## src/rtl/issue_pkg.sv

```systemverilog
// Shared encodings for the issue-select block: functional-unit classes and
// data-unit handshake states.
package issue_pkg;

    typedef enum logic [1:0] {
        CLS_ALU  = 2'b00,
        CLS_BU   = 2'b01,
        CLS_DU   = 2'b10,
        CLS_NONE = 2'b11
    } fu_cls_e;

    typedef enum logic {
        DU_IDLE = 1'b0,
        DU_WAIT = 1'b1
    } du_state_e;

endpackage

```

## src/rtl/age_pick.sv

```systemverilog
// Circular find-first over a DEPTH-bit request vector, starting at head and
// wrapping DEPTH-1 -> 0; the entry closest to head in age order wins.
module age_pick
    import issue_pkg::*;
#(
    parameter int DEPTH = 16,
    parameter int IDX_W = $clog2(DEPTH)
) (
    input  logic [DEPTH-1:0] vec,
    input  logic [IDX_W-1:0] head,
    output logic             found,
    output logic [IDX_W-1:0] idx
);

    logic [IDX_W:0] pos;

    // Scan from youngest to oldest so the oldest hit is the last assignment.
    always_comb begin
        found = 1'b0;
        idx   = '0;
        pos   = '0;
        for (int k = DEPTH - 1; k >= 0; k--) begin
            pos = {1'b0, head} + (IDX_W + 1)'(k);
            if (pos >= (IDX_W + 1)'(DEPTH))
                pos = pos - (IDX_W + 1)'(DEPTH);
            if (vec[pos[IDX_W-1:0]]) begin
                found = 1'b1;
                idx   = pos[IDX_W-1:0];
            end
        end
    end

endmodule

```

## src/rtl/issue_select.sv

```systemverilog
// Age-ordered issue select for two ALUs, one branch unit and one data unit.
// Optional stall counter enabled by defining ISSUE_SELECT_PERF_EN.
module issue_select
    import issue_pkg::*;
#(
    parameter int DEPTH = 16,
    parameter int IDX_W = $clog2(DEPTH)
) (
    input  logic               clk,
    input  logic               rst,
    input  logic               flush,
    input  logic [DEPTH-1:0]   req_ready,
    input  logic [2*DEPTH-1:0] req_class,
    input  logic [IDX_W-1:0]   head_ptr,
    input  logic               du_busy,
    input  logic               du_done,
    output logic               alu0_en,
    output logic               alu1_en,
    output logic               bu_en,
    output logic               du_en,
    output logic [IDX_W-1:0]   alu0_idx,
    output logic [IDX_W-1:0]   alu1_idx,
    output logic [IDX_W-1:0]   bu_idx,
    output logic [IDX_W-1:0]   du_idx,
`ifdef ISSUE_SELECT_PERF_EN
    output logic [15:0]        stall_cnt,
`endif
    output logic [DEPTH-1:0]   sel_mask
);

    function automatic logic [DEPTH-1:0] onehot(input logic [IDX_W-1:0] i);
        onehot    = '0;
        onehot[i] = 1'b1;
    endfunction

    du_state_e        du_state;
    logic [DEPTH-1:0] cand_p0, alu_vec_p0, alu_rem_p0, bu_vec_p0, du_vec_p0;
    logic             alu0_found_p0, alu1_found_p0, bu_found_p0, du_found_p0;
    logic [IDX_W-1:0] alu0_pick_p0, alu1_pick_p0, bu_pick_p0, du_pick_p0;
    logic             du_grant_p0;
    logic [DEPTH-1:0] sel_p0;

    // ---- stage p0: candidate split by class (sel_mask doubles as inflight mask)
    assign cand_p0 = req_ready & ~sel_mask;

    always_comb begin
        alu_vec_p0 = '0;
        bu_vec_p0  = '0;
        du_vec_p0  = '0;
        for (int i = 0; i < DEPTH; i++) begin
            case (fu_cls_e'(req_class[2*i +: 2]))
                CLS_ALU: alu_vec_p0[i] = cand_p0[i];
                CLS_BU:  bu_vec_p0[i]  = cand_p0[i];
                CLS_DU:  du_vec_p0[i]  = cand_p0[i];
                default: ;
            endcase
        end
    end

    age_pick #(.DEPTH(DEPTH), .IDX_W(IDX_W)) u_pick_alu0 (
        .vec(alu_vec_p0), .head(head_ptr), .found(alu0_found_p0), .idx(alu0_pick_p0)
    );

    assign alu_rem_p0 = alu_vec_p0 & ~onehot(alu0_pick_p0);

    age_pick #(.DEPTH(DEPTH), .IDX_W(IDX_W)) u_pick_alu1 (
        .vec(alu_rem_p0), .head(head_ptr), .found(alu1_found_p0), .idx(alu1_pick_p0)
    );

    age_pick #(.DEPTH(DEPTH), .IDX_W(IDX_W)) u_pick_bu (
        .vec(bu_vec_p0), .head(head_ptr), .found(bu_found_p0), .idx(bu_pick_p0)
    );

    age_pick #(.DEPTH(DEPTH), .IDX_W(IDX_W)) u_pick_du (
        .vec(du_vec_p0), .head(head_ptr), .found(du_found_p0), .idx(du_pick_p0)
    );

    assign du_grant_p0 = du_found_p0 && (du_state == DU_IDLE) && !du_busy;

    assign sel_p0 = (alu0_found_p0 ? onehot(alu0_pick_p0) : '0)
                  | (alu1_found_p0 ? onehot(alu1_pick_p0) : '0)
                  | (bu_found_p0   ? onehot(bu_pick_p0)   : '0)
                  | (du_grant_p0   ? onehot(du_pick_p0)   : '0);

    // ---- stage p1: registered grants and DU handshake state
    always_ff @(posedge clk) begin
        if (!rst || flush) begin
            alu0_en  <= 1'b0;
            alu1_en  <= 1'b0;
            bu_en    <= 1'b0;
            du_en    <= 1'b0;
            alu0_idx <= '0;
            alu1_idx <= '0;
            bu_idx   <= '0;
            du_idx   <= '0;
            sel_mask <= '0;
            du_state <= DU_IDLE;
        end else begin
            alu0_en  <= alu0_found_p0;
            alu1_en  <= alu1_found_p0;
            bu_en    <= bu_found_p0;
            du_en    <= du_grant_p0;
            alu0_idx <= alu0_found_p0 ? alu0_pick_p0 : '0;
            alu1_idx <= alu1_found_p0 ? alu1_pick_p0 : '0;
            bu_idx   <= bu_found_p0   ? bu_pick_p0   : '0;
            du_idx   <= du_grant_p0   ? du_pick_p0   : '0;
            sel_mask <= sel_p0;
            case (du_state)
                DU_IDLE: if (du_grant_p0) du_state <= DU_WAIT;
                DU_WAIT: if (du_done)     du_state <= DU_IDLE;
                default:                  du_state <= DU_IDLE;
            endcase
        end
    end

`ifdef ISSUE_SELECT_PERF_EN
    always_ff @(posedge clk) begin
        if (!rst)
            stall_cnt <= '0;
        else if ((cand_p0 != '0) && (sel_p0 == '0) && (stall_cnt != 16'hFFFF))
            stall_cnt <= stall_cnt + 16'd1;
    end
`endif

endmodule

```

## config.mk

```make
export PLATFORM = asap7
export DESIGN_NAME = issue_select
export DESIGN_NICKNAME = d
export VERILOG_FILES = /design/src/rtl/issue_pkg.sv /design/src/rtl/age_pick.sv /design/src/rtl/issue_select.sv
export SDC_FILE = /design/constraint.sdc
export NUM_CORES = 1
export LEC_CHECK = 0
export ABC_AREA = 1
export BUFFER_PORTS_ARGS = -buffer_cell BUFx3_ASAP7_75t_R
export CORE_ASPECT_RATIO = 2
export CORE_MARGIN = 1.5
export CORE_UTILIZATION = 53
export CORNER = BC
export CTS_CLUSTER_SIZE = 25
export DETAILED_ROUTE_END_ITERATION = 6
export GPL_TIMING_DRIVEN = 0
export PLACE_DENSITY = 0.81
export SYNTH_ARGS = -nofsm -noshare
export SYNTH_HDL_FRONTEND = slang
export SYNTH_SLANG_ARGS = --single-unit
```

## constraint.sdc

```tcl
# times in ps, capacitances in fF
create_clock -name clk -period 1550 [get_ports clk]
set_input_delay 232.5 -clock clk [delete_from_list [all_inputs] [get_ports clk]]
set_output_delay 232.5 -clock clk [all_outputs]
set_load 1 [all_outputs]
```

==> Yosys cells after proc, flatten, opt, wreduce, memory -nomap -nowiden <==
Index checks and enable logic that the tools add are counted.
{ "word_totals": {"ff_bits": 37} }
{ "op_classes": {"add_sub_neg": 31, "order_cmp": 40, "eq_ne": 32, "mux": 335, "n_bitwise": 12, "reduce_logical": 29} }
{ "ops": {"columns": ["cell", "n"], "rows": [
  ["$mux W4", 80],
  ["$bmux W1 S4", 64],
  ["$mux W1", 182],
  ["$lt A4 B5 Y1 const B", 20],
  ["$ge A5 B5 Y1 const B", 15],
  ["$mux W16", 4],
  ["$sub A4 B1 Y4 const B", 16],
  ["$or A16 B16 Y16", 3],
  ["$add A4 B4 Y5 const B", 8],
  ["$and A16 B16 Y16", 2],
  ["$eq A2 B1 Y1 const B", 16],
  ["$eq A2 B2 Y1 const B", 16],
  ["$logic_not A2 Y1", 16],
  ["$not A16 Y16", 2],
  ["$add A4 B3 Y5 const B", 4],
  ["$demux W1 S4", 4],
  ["$ge A4 B1 Y1 const B", 4],
  ["$add A4 B2 Y5 const B", 2],
  ["$reduce_or A2 Y1", 4],
  ["$logic_and A1 B1 Y1", 6],
  ["$add A4 B1 Y5 const B", 1],
  ["$ge A4 B5 Y1 const B", 1],
  ["$not A1 Y1", 5],
  ["$logic_not A1 Y1", 2],
  ["2 further kinds", 2]
]} }

==> Logic depth before layout (Yosys ltp) <==
Gate-level depths: netlist (run 1).
{ "depth": {"depth_word": 53, "ltp_mapped": 42, "mapped_depth_nobuf": 40} }

==> Hierarchy <==
A second synthesis (run 1) with hierarchy kept.
{ "hier_totals": {"cells_unflattened": 1793, "hier_area_um2": 175.835} }
{ "by_module_without_submodules": {"columns": ["module", "instances", "cells_each", "area_each_um2"], "rows": [
  ["age_pick", 4, 346, 33.257],
  ["issue_select", 1, 409, 42.807]
]} }

==> Least setup slack after synthesis (run 1) <==
No wires, ideal clock.
{ "synth_timing": {"kind": "input-to-reg", "from": "input head_ptr[0]", "to": "register sel_mask[0]", "arrival_ps": 762.4, "setup_slack_ps": 773.8, "stages": 38, "n_path_buf": 2, "path_cell_list": "BUFx6f INVx4 BUFx6f AND2x2 XOR2x2 INVx4 OAI21x1 NAND2x1 NAND2x1 NAND2x1 NAND2x1 INVx1 OAI21x1 AOI21x1 OAI21x1 AOI21x1 OAI21x1 AOI21x1 (+2 left out) OAI21x1 NAND2x1 AOI21x1 OAI21x1 AND2x2 AO21x1 INVx1 OAI21x1 AOI21x1 OAI21x1 AOI21x1 OAI21x1 AO21x1 AOI21x1 INVx4 AOI21x1 NAND2x1 AOI21x1"} }
{ "synth_via": {"elab_chain_len": 53} }
{ "synth_rtl": {"columns": ["item", "line_no", "rtl"], "rows": [
  ["from (decl)", "issue_select.sv:14", "input logic [IDX_W-1:0] head_ptr,"],
  ["$add A4 B4 Y5", "age_pick.sv:23", "pos = {1'b0, head} + (IDX_W + 1)'(k);"],
  ["$sub A4 B1 Y4 / $ge A5 B5 Y1 (equally long branches)", "age_pick.sv:25, age_pick.sv:24", null],
  ["$mux W4", "age_pick.sv:24", "if (pos >= (IDX_W + 1)'(DEPTH))"],
  ["$bmux W1 S4", "age_pick.sv:26", "if (vec[pos[IDX_W-1:0]]) begin"],
  ["$mux W1 (not written as such)", "age_pick.sv:26", null],
  ["$mux W4 (16 in a row)", "age_pick.sv:26", null],
  ["$lt A4 B5 Y1 (not written as such) / $ge A4 B1 Y1 (equally long branches)", "issue_select.sv:33", "onehot[i] = 1'b1;"],
  ["$logic_and A1 B1 Y1 (not written as such)", "issue_select.sv:33", null],
  ["(+22 left out)", null, null],
  ["$lt A4 B5 Y1 (not written as such) / $ge A4 B1 Y1 (equally long branches)", "issue_select.sv:33", null],
  ["$logic_and A1 B1 Y1 (not written as such)", "issue_select.sv:33", null],
  ["$mux W1 (not written as such)", "issue_select.sv:33", null],
  ["$demux W1 S4", "issue_select.sv:33", null],
  ["$mux W16", "issue_select.sv:81", "| (alu1_found_p0 ? onehot(alu1_pick_p0) : '0)"],
  ["$or A16 B16 Y16", "issue_select.sv:81", null],
  ["$or A16 B16 Y16", "issue_select.sv:82", "| (bu_found_p0 ? onehot(bu_pick_p0) : '0)"],
  ["$or A16 B16 Y16 *", "issue_select.sv:83", "| (du_grant_p0 ? onehot(du_pick_p0) : '0);"],
  ["to (signal assigned)", "issue_select.sv:107", "sel_mask <= sel_p0;"],
  ["to (decl)", "issue_select.sv:28", "output logic [DEPTH-1:0] sel_mask"]
]} }
Every way passes the cells marked *; elsewhere a longest branch is shown, timed or not. The select of a mux whose other input is x is not followed.
A chain may end at the register's enable or synchronous reset.

==> Final worst setup path (run 1) <==
{ "layout_timing": {"from": "input head_ptr[1]", "to": "register sel_mask[14]"} }
The elaborated chain is that of the path after synthesis.

==> flow_summary.yaml, run 1 <==
clocking:
  h-tree-depth: 2
  clock_latency_ps: 36
  cts_resized: 0
  cts_setup_buffers: 0
  cts.path.max_buffers: 2
  numCtsBuffers: 5
  clkTransAtPathRegs_ps: 11
  cts_root_buffer: "BUFx8"
  clock-sinks: 37
  cts.hold.buffers_added: 0
  cts_tree: "done"
floorplan:
  design.die.area_um2: 461
  rows: 95
  ios: 93
  dieHeight_um: 28.9
  die_w_um: 16.0
  initial_core_util_pct: 53.7
  core-area_um2: 331
grt:
  track_usage_pct: 15.1
  grt_max_degree: 11
  grt_pass1_vias: 15400
  grt.overflow.total: 0
  grt_pass1_wl_mm: 8.40
sta:
  fin_tns_setup_ps: 0
  relSlewSlack_pct: 72.5
  worst_pin_slew_ps: 88.0
  finalCritPeriodShare_pct: 55.2
  fin_crit_ps: 856
  rsz0062_at_grt: "false"
  hold_ws_ps: 51.9
  fin_skew_ps: 1.72
  clock.fmax_ghz: 1.17
  setup_viol: 0
  slew_viol_final: 0
  hold_viol: 0
worst_setup_path:
  cp-start-kind: "input port"
  critPathKind: "in -> reg"
  end_kind: "flop"
  crit_fanout: 10
  slowest_delay_ps: 42
  arrival_ps: 878
  crit_top_cell: "AOI21x1"
  cp_slowest_cell: "XOR2x2"
  cp.required_ps: 1572
synthesis:
  synth.most_common_cell: "INVx1"
  async_reset_ff_share_pct: 0
  ys.flop_type: "DFFHQNx1"
  synth.yosys.seq_area_share_pct: 6.07
  syn_nets: 1882
  yosysUniqueCellTypes: 45
  synth_warnings: 1
  synth_cells: 1825
  syn_avg_cell_area_um2: 0.0974
  synth_top_area_share_pct: 15.6
  synthTopCellsByArea: "AOI21x1 16%, OAI21x1 13%, NOR2x1 9.9%"
  synth_area_um2: 178
  synth_area_leader_cell: "AOI21x1"
  ys_seq_elements: 37
  synth_common_cells: "270 x INVx1, 238 x AOI21x1, 202 x NOR2x1"
drt:
  dr.pass1.iters: 5
  postRouteWirelength_mm: 5.86
  route.m4.wl_um: 517
  ant_nets: 0
  drtIter0Drc: 290
  wl_m2_mm: 1.38
  route.m3.wl_mm: 3.10
  wire_per_inst_um: 2.78
  drcViolationCount: 0
  viasPerCell: 7.86
  num_vias: 16600
place:
  dp_hpwl_mm: 5.17
  gp_congestion: 0.677
  portBuffers: 89
  place_inst: 2104
  post_dp_cell_area_um2: 191
final_layout:
  areaGrowthSynthToFinish_pct: 8.09
  stdcell_count: 2111
  drive_gt1_share_pct: 24.4
  diodes: 0
  layout.filler_cells: 1896
  design_area_um2: 192
  finish.net_count: 1978
power_and_ir_drop:
  pwr_density_cell_mw_per_mm2: 2310
  peakVddDrop_mv: 0.783
  p_leak_nw: 119
run:
  maxCapViolCount: 0
status:
  status: "finished clean"
worst_hold_path:
  min_path_type: "reg -> reg"
-- power breakdown --
group / internal, mW / switching [mW] / leakage, nW
clock network: 0.0170 / 0.0118 / 0.892
registers: 0.0436 / 0.00270 / 6.04
logic: 0.132 / 0.236 / 112
total: 0.193 / 0.251 / 119
-- kinds of logic (layout without fill, tap and decap cells) --
family | count (synthesis) | in the layout | synth area share [%]
compound gates | 724 | 724 | 44.4
simple gates | 673 | 673 | 37.1
buf+inv | 383 | 479 | 11.7
flops | 37 | 37 | 6.07
xor+xnor | 8 | 8 | 0.730
-- through the flow --
| step | util, % | power [mW] | setup slack [ps] |
|---|---|---|---|
| 6_report | 58.1 | 0.443 | 694 |
| 5_1_grt | 58.1 | 0.455 | 680 |
| 4_1_cts | 58.1 | 0.439 | 711 |
| 3_3_place_gp | 57.7 | 0.406 | 681 |
| 2_1_floorplan | - | 0.355 | 774 |
| 3_5_place_dp | 57.7 | 0.410 | 673 |
-- layout make-up --
class	count	area (um2)	area share, %
multi-input cells	1405	146	76.1
plain buffers	85	7.22	3.76
well taps	190	5.54	2.88
clock buffers	7	1.06	0.554
flip-flops and latches	37	10.8	5.61
inverters	298	13.6	7.09
repair buffers	89	7.79	4.05
-- metal layers --
metal | up-vias | track usage [%] | share of wire, %
M5 | 6 | 13.2 | 14
M2 | 8678 | 22.8 | 24
M4 | 409 | 2.68 | 8.8
M7 | - | 0.243 | 0.19
M6 | 4 | 0.0688 | 0.068
M3 | 1272 | 34.2 | 53
M1 | 6224 | - | -
-- worst max-delay path, delay by kind of cell --
kind | cells | cell delay [ps]
compound gates | 19 | 272
simple gates | 9 | 174
buf+inv | 9 | 126
xor+xnor | 1 | 42
-- path summary, 6_finish.rpt --
kind	startpoint	to	slack, ps	depth (start not counted)
hold / removal	du_state	du_state	52	2
hold reg to reg	du_state	du_state	52	2
setup reg to reg	sel_mask[1]	sel_mask[2]	877	36
setup / recovery	head_ptr[1]	sel_mask[14]	694	38
-- cells in the final DEF (no fill, tap or decap), drive strengths merged --
| cell type | count |
|---|---|
| AOI221 | 2 |
| OA211 | 6 |
| XNOR2 | 1 |
| AND5 | 4 |
| XOR2 | 7 |
| OAI21 | 192 |
| OR4 | 5 |
| AND4 | 2 |
| NAND3 | 47 |
| NOR2 | 210 |
| BUF | 181 |
| OA21 | 60 |
| OR2 | 4 |
| AOI22 | 6 |
| OR3 | 3 |
| OR5 | 6 |
| AND3 | 54 |
| NAND2 | 163 |
| AO22 | 5 |
| AO21 | 194 |
| INV | 298 |
| AND2 | 157 |
| OAI22 | 2 |
| NOR3 | 18 |
| AOI21 | 238 |
| OA22 | 1 |
| AO221 | 18 |
| DFFHQN | 37 |
-- registers in the layout (all words and copies together) (netlist names) --
name and count:
sel_mask 16, alu0_idx 4, alu1_idx 4, bu_idx 4, du_idx 4, alu0_en 1
alu1_en 1, bu_en 1, du_en 1, du_state 1
No activity file was read; power rests on OpenSTA's default activity.
==> run 2, diff against run 1 <==
Settings changed: ABC_AREA 1 to 0.
Clock period 1550 ps to 851 ps, I/O delays scaled along.
==> flow_summary.yaml, run 2 <==
status:
  status: "finished clean"
synthesis:
  synth_fa_ha_area_share_pct: 0
  synthSimpleGateAreaFrac_pct: 45.0
  ys.flop_type: "DFFHQNx1"
  synth_common_cells: "127 x AND3x1, 122 x AO21x1, 120 x INVx1"
  syn_nets: 1655
  yosysUniqueCellTypes: 45
  synth_cells: 1598
  ys_seq_elements: 37
  synth_warnings: 1
  synth.most_common_cell: "AND3x1"
  synth_top_area_share_pct: 6.69
  async_reset_ff_share_pct: 0
  synth_comb_area_leader: "simple AND/OR/NAND/NOR gates"
  synth_compound_area_share_pct: 38.8
  synth_area_um2: 166
  synthTopCellsByArea: "AND3x1 6.7%, DFFHQNx1 6.5%, AO21x1 6.4%"
  synth_xor_area_share_pct: 1.55
  synth_area_leader_cell: "AND3x1"
  synth.yosys.seq_area_share_pct: 6.50
  syn_avg_cell_area_um2: 0.104
grt:
  m4_usage_pct: 3.62
  busiest_layer: "M3"
  track_usage_pct: 16.9
  m3_usage_pct: 35.4
  grt.overflow.total: 0
  m2_usage_pct: 26.5
  grt_max_degree: 12
  grt_pass1_vias: 16000
  grt_pass1_wl_mm: 9.09
worst_setup_path:
  cp.required_ps: 874
  crit_buf_inv: 5
  critPathKind: "in -> reg"
  cp-start-kind: "input port"
  crit_family: "compound AO/OA/AOI/OAI gates"
  crit_fanout: 10
  cp_slowest_cell: "OR4x1"
  crit_top_cell: "AO221x1"
  arrival_ps: 755
  end_kind: "flop"
  slowest_delay_ps: 45
final_layout:
  largest_reg_flops: 16
  areaGrowthSynthToFinish_pct: 8.60
  drive_gt1_share_pct: 34.6
  layout.filler_cells: 1857
  final_cell_mix: "127 x AND3x1, 122 x AO21x1, 120 x INVx1"
  diodes: 0
  ff_latch_area_um2: 10.8
  largest_register: "sel_mask"
  multiInputGateArea_um2: 142
  final_common_cell: "AND3x1"
  stdcell_count: 1879
  finish.net_count: 1751
clocking:
  clkTransAtPathRegs_ps: 11
  cts_resized: 0
  cts_tree: "done"
  cts.path.max_buffers: 2
  numCtsBuffers: 5
  cts.hold.buffers_added: 0
  h-tree-depth: 2
  cts_setup_buffers: 0
  clock-sinks: 37
  cts_root_buffer: "BUFx8"
  clock_latency_ps: 36
sta:
  hold_viol: 0
  hold_ws_ps: 50.2
  rsz0062_at_grt: "false"
  fin_tns_setup_ps: 0
  worst_pin_slew_ps: 90.1
  finalCritPeriodShare_pct: 86.1
  setup_viol: 0
  slew_viol_final: 0
  fin_skew_ps: 1.56
  fin_crit_ps: 732
  relSlewSlack_pct: 71.8
  clock.fmax_ghz: 1.37
floorplan:
  dieHeight_um: 28.0
  design.die.area_um2: 435
  die_w_um: 15.5
  ios: 93
  initial_core_util_pct: 53.6
  core-area_um2: 310
  rows: 92
drt:
  ant_nets: 0
  viasPerCell: 9.44
  wire_per_inst_um: 3.45
  route.m3.wl_mm: 3.09
  dr.pass1.iters: 5
  num_vias: 17700
  wl_m2_mm: 1.42
  drtIter0Drc: 550
  route.m4.wl_um: 847
  drcViolationCount: 0
  postRouteWirelength_mm: 6.48
place:
  gp_congestion: 0.741
  portBuffers: 89
  place_inst: 1871
  dp_hpwl_mm: 5.50
run:
  maxCapViolCount: 0
power_and_ir_drop:
  p_leak_nw: 120
  pwr_density_cell_mw_per_mm2: 3820
  peakVddDrop_mv: 1.43
worst_hold_path:
  min_path_type: "reg -> reg"
[run 2: cell types whose count changed after synthesis, sizes merged, moves of 67 or more]
cell   previous run  this run
AND4              2        69
OAI21           192        44
AO21            194       123
AND3             54       127
INV             298       123
OR4               5        81
NOR2            210        65
AOI21           238        52
OR3               3       117
[run 2: logic make-up after synthesis]
| logic type | after synthesis |
|---|---|
| compound gates | 529 |
| xor+xnor | 16 |
| buf+inv | 228 |
| flops | 37 |
| simple gates | 788 |
[run 2: cell type report]
cell class / count / share of cell area [%]
well taps: 184 / 2.98
flip-flops and latches: 37 / 5.98
plain buffers: 105 / 4.48
multi-input cells: 1333 / 78.6
clock buffers: 7 / 0.590
inverters: 123 / 3.01
clock inverters: 1 / 0.0404
repair buffers: 89 / 4.32
[run 2: where the power goes]
part | total, mW | switching (mW) | internal [mW]
registers | 0.0842 | 0.00688 | 0.0773
logic | 0.551 | 0.312 | 0.238
clock network | 0.0545 | 0.0230 | 0.0315
[run 2: worst paths after layout]
path	depth (start not counted)	endpoint	start	slack, ps
setup / recovery	25	sel_mask[5]	head_ptr[2]	119
hold / removal	2	du_state	du_state	50
setup reg to reg	23	sel_mask[5]	sel_mask[4]	193
hold reg to reg	2	du_state	du_state	50
[run 2: worst register-to-register path, stage by stage, from the launching register on]
cell      delay [ps]
DFFHQNx1          47
AND2x2            33
AND4x1            21
OR4x1             44
AO22x1            39
AO221x1           24
BUFx2             21
OA21x2            19
OA211x2           21
AO22x1            23
OR3x1             33
AO21x1            20
BUFx3             20
OA21x2            26
OA33x2            36
NAND3x1           24
OA31x2            35
NOR2x1            15
AO32x1            27
AO211x2           18
OR4x1             36
AO21x1            29
OR3x1             26
AOI21x1           10
[run 2: metal layers]
metal	vias up	part of all wire [%]
M1	6241	-
M5	38	15
M2	8880	22
M6	25	0.39
M7	-	1.8
M3	1993	48
M4	558	13
[run 2: through the flow]
stage	setup slack (ps)	area (um2)	utilization [%]	total power, mW
after floorplan	164	166	-	0.531
after global placement	102	179	57.8	0.618
after detailed placement	97.9	179	57.8	0.624
after CTS	132	180	58.2	0.678
after global routing	113	180	58.2	0.701
final	119	180	58.2	0.689
==> run 3, diff against run 2 <==
Settings changed: CAP_MARGIN from default to 20, CORE_UTILIZATION 53 to 25, PLACE_DENSITY 0.81 to 0.5, SYNTH_HIERARCHICAL from default to 1, SYNTH_MINIMUM_KEEP_SIZE from default to 0.
==> flow_summary.yaml, run 3 <==
drt:
  viasPerCell: 8.23
  drcViolationCount: 0
  dr.pass1.iters: 5
  num_vias: 16700
  drtIter0Drc: 379
  postRouteWirelength_mm: 6.57
  wire_per_inst_um: 3.24
  ant_nets: 0
sta:
  setup_viol: 0
  finalCritPeriodShare_pct: 99.0
  rsz0062_at_grt: "false"
  hold_viol: 0
  clock.fmax_ghz: 1.19
  slew_viol_final: 0
  fin_skew_ps: 2.49
  fin_ws_ps: 8.55
  fin_crit_ps: 842
  worst_pin_slew_ps: 108
  relSlewSlack_pct: 66.2
worst_setup_path:
  crit_top_cell: "OA211x2"
  arrival_ps: 879
  slowest_delay_ps: 36
  reg2reg_to: "sel_mask[12]"
  end_kind: "flop"
  critPathKind: "in -> reg"
  cp.required_ps: 888
  cp-start-kind: "input port"
  rrSetupSlack_ps: 94
  crit_buf_inv: 5
  crit_fanout: 20
  cp_num_cells: 31
  cp_slowest_cell: "BUFx4f"
  crit_family: "compound AO/OA/AOI/OAI gates"
  critPathLaunch: "head_ptr[1]"
  endpoint: "sel_mask[12]"
  r2r-start: "sel_mask[13]"
  reg2reg_depth: 31
grt:
  track_usage_pct: 8.74
  grt_max_degree: 21
  grt.overflow.total: 0
  grt_pass1_wl_mm: 9.17
  grt_pass1_vias: 15000
power_and_ir_drop:
  finalPower_mw: 0.715
  peakVddDrop_mv: 0.875
  pwr_density_cell_mw_per_mm2: 3750
  p_leak_nw: 127
clocking:
  cts.hold.buffers_added: 0
  clkTransAtPathRegs_ps: 12
  cts.path.max_buffers: 2
  clock_latency_ps: 39
  cts_setup_buffers: 0
  clock-sinks: 37
  cts_tree: "done"
  h-tree-depth: 2
  cts_resized: 0
  cts_root_buffer: "BUFx8"
  numCtsBuffers: 5
synthesis:
  yosysUniqueCellTypes: 47
  synth_area_leader_cell: "OA211x2"
  synth_warnings: 36
  ys.flop_type: "DFFHQNx1"
  syn_nets: 1713
  synth_top_area_share_pct: 10.5
  async_reset_ff_share_pct: 0
  synth.most_common_cell: "INVx1"
  syn_avg_cell_area_um2: 0.105
  ys_seq_elements: 37
  synthTopCellsByArea: "OA211x2 11%, OR3x1 8.3%, NAND2x1 8.1%"
  synth_cells: 1656
  synth.yosys.seq_area_share_pct: 6.23
  synth_common_cells: "179 x INVx1, 164 x OR3x1, 161 x NAND2x1"
  synth_area_um2: 173
place:
  place_ws_ps: -21.6
  portBuffers: 90
  dp_hpwl_mm: 5.74
  gp_congestion: 0.628
  place_inst: 2020
final_layout:
  finish.net_count: 1810
  layout.filler_cells: 3257
  drive_gt1_share_pct: 41.0
  final_cell_mix: "179 x INVx1, 164 x OR3x1, 161 x NAND2x1"
  largest_reg_flops: 16
  largest_register: "sel_mask"
  final_common_cell: "INVx1"
  areaGrowthSynthToFinish_pct: 10.0
  final_util_pct: 27.7
  diodes: 0
  stdcell_count: 2028
worst_hold_path:
  min_path_type: "reg -> reg"
floorplan:
  design.die.area_um2: 869
  ios: 93
  rows: 137
  die_w_um: 21.6
  dieHeight_um: 40.2
  core-area_um2: 687
  initial_core_util_pct: 25.2
run:
  maxCapViolCount: 0
status:
  status: "finished clean"
-- run 3: changes by cell type after synthesis, sizes merged, moves of 27 or more --
| cell | delta |
|---|---|
| AND3 | -62 |
| AO221 | -29 |
| BUF | -27 |
| INV | +71 |
| NAND2 | +67 |
| NOR2 | -34 |
| OA211 | +106 |
| OR2 | -28 |
| OR3 | +47 |
| OR4 | -61 |
| XNOR2 | +41 |
-- run 3: per-layer routing --
layer / global-route usage (%) / routed length (um) / share of wire [%]
M2: 14.5 / 1940 / 29
M3: 21.6 / 3740 / 57
M4: 1.44 / 399 / 6.1
M5: 4.04 / 486 / 7.4
M6: 0 / 0 / 0
M7: 0.0636 / 5 / 0.076
-- run 3: stage by stage --
| step | area, um2 | setup TNS (ps) | hold slack (ps) |
|---|---|---|---|
| detailed placement | 189 | -234 | 57.7 |
| CTS | 191 | 0 | 58.5 |
| finish | 191 | 0 | 58.9 |
| global route | 191 | 0 | 59.8 |
| floorplan | 173 | 0 | 53.7 |
| global placement | 189 | -259 | 57.4 |
-- run 3: worst min-delay path by stage --
stage | cells after the start | end | startpoint
after detailed placement | 2 | du_state | du_state
final | 2 | du_state | du_state
after floorplan | 2 | du_state | du_state
after global placement | 2 | du_state | du_state
after global routing | 2 | du_state | du_state
after CTS | 2 | du_state | du_state
-- run 3: cell type report --
class	instances	area, um2	area share [%]
multi-input combinational	1347	144	75.7
sequential	37	10.8	5.66
buffer	78	9.37	4.92
inverter	194	8.75	4.59
tap	274	7.99	4.19
timing repair buffer	90	7.87	4.13
clock buffer	7	1.43	0.750
clock inverter	1	0.0729	0.0383
-- run 3: cell families (layout without fill, tap and decap cells) --
group           after synthesis  after routing  share of synthesized area [%]
simple gates                659            659                           35.6
compound gates              620            620                           41.4
buf+inv                     272            370                           10.5
xor+xnor                     68             68                           6.37
flops                        37             37                           6.23
-- run 3: tightest hold or removal path, stage by stage, from the launching register on --
cell and delay (ps):
DFFHQNx1 46, NOR2x1 11, AO21x1 13
-- run 3: power by group --
part           switching, mW  internal [mW]  total, mW
sequential           0.00539         0.0771     0.0825
combinational          0.306          0.254      0.560
clock                 0.0263         0.0456     0.0719
total                  0.338          0.377      0.715
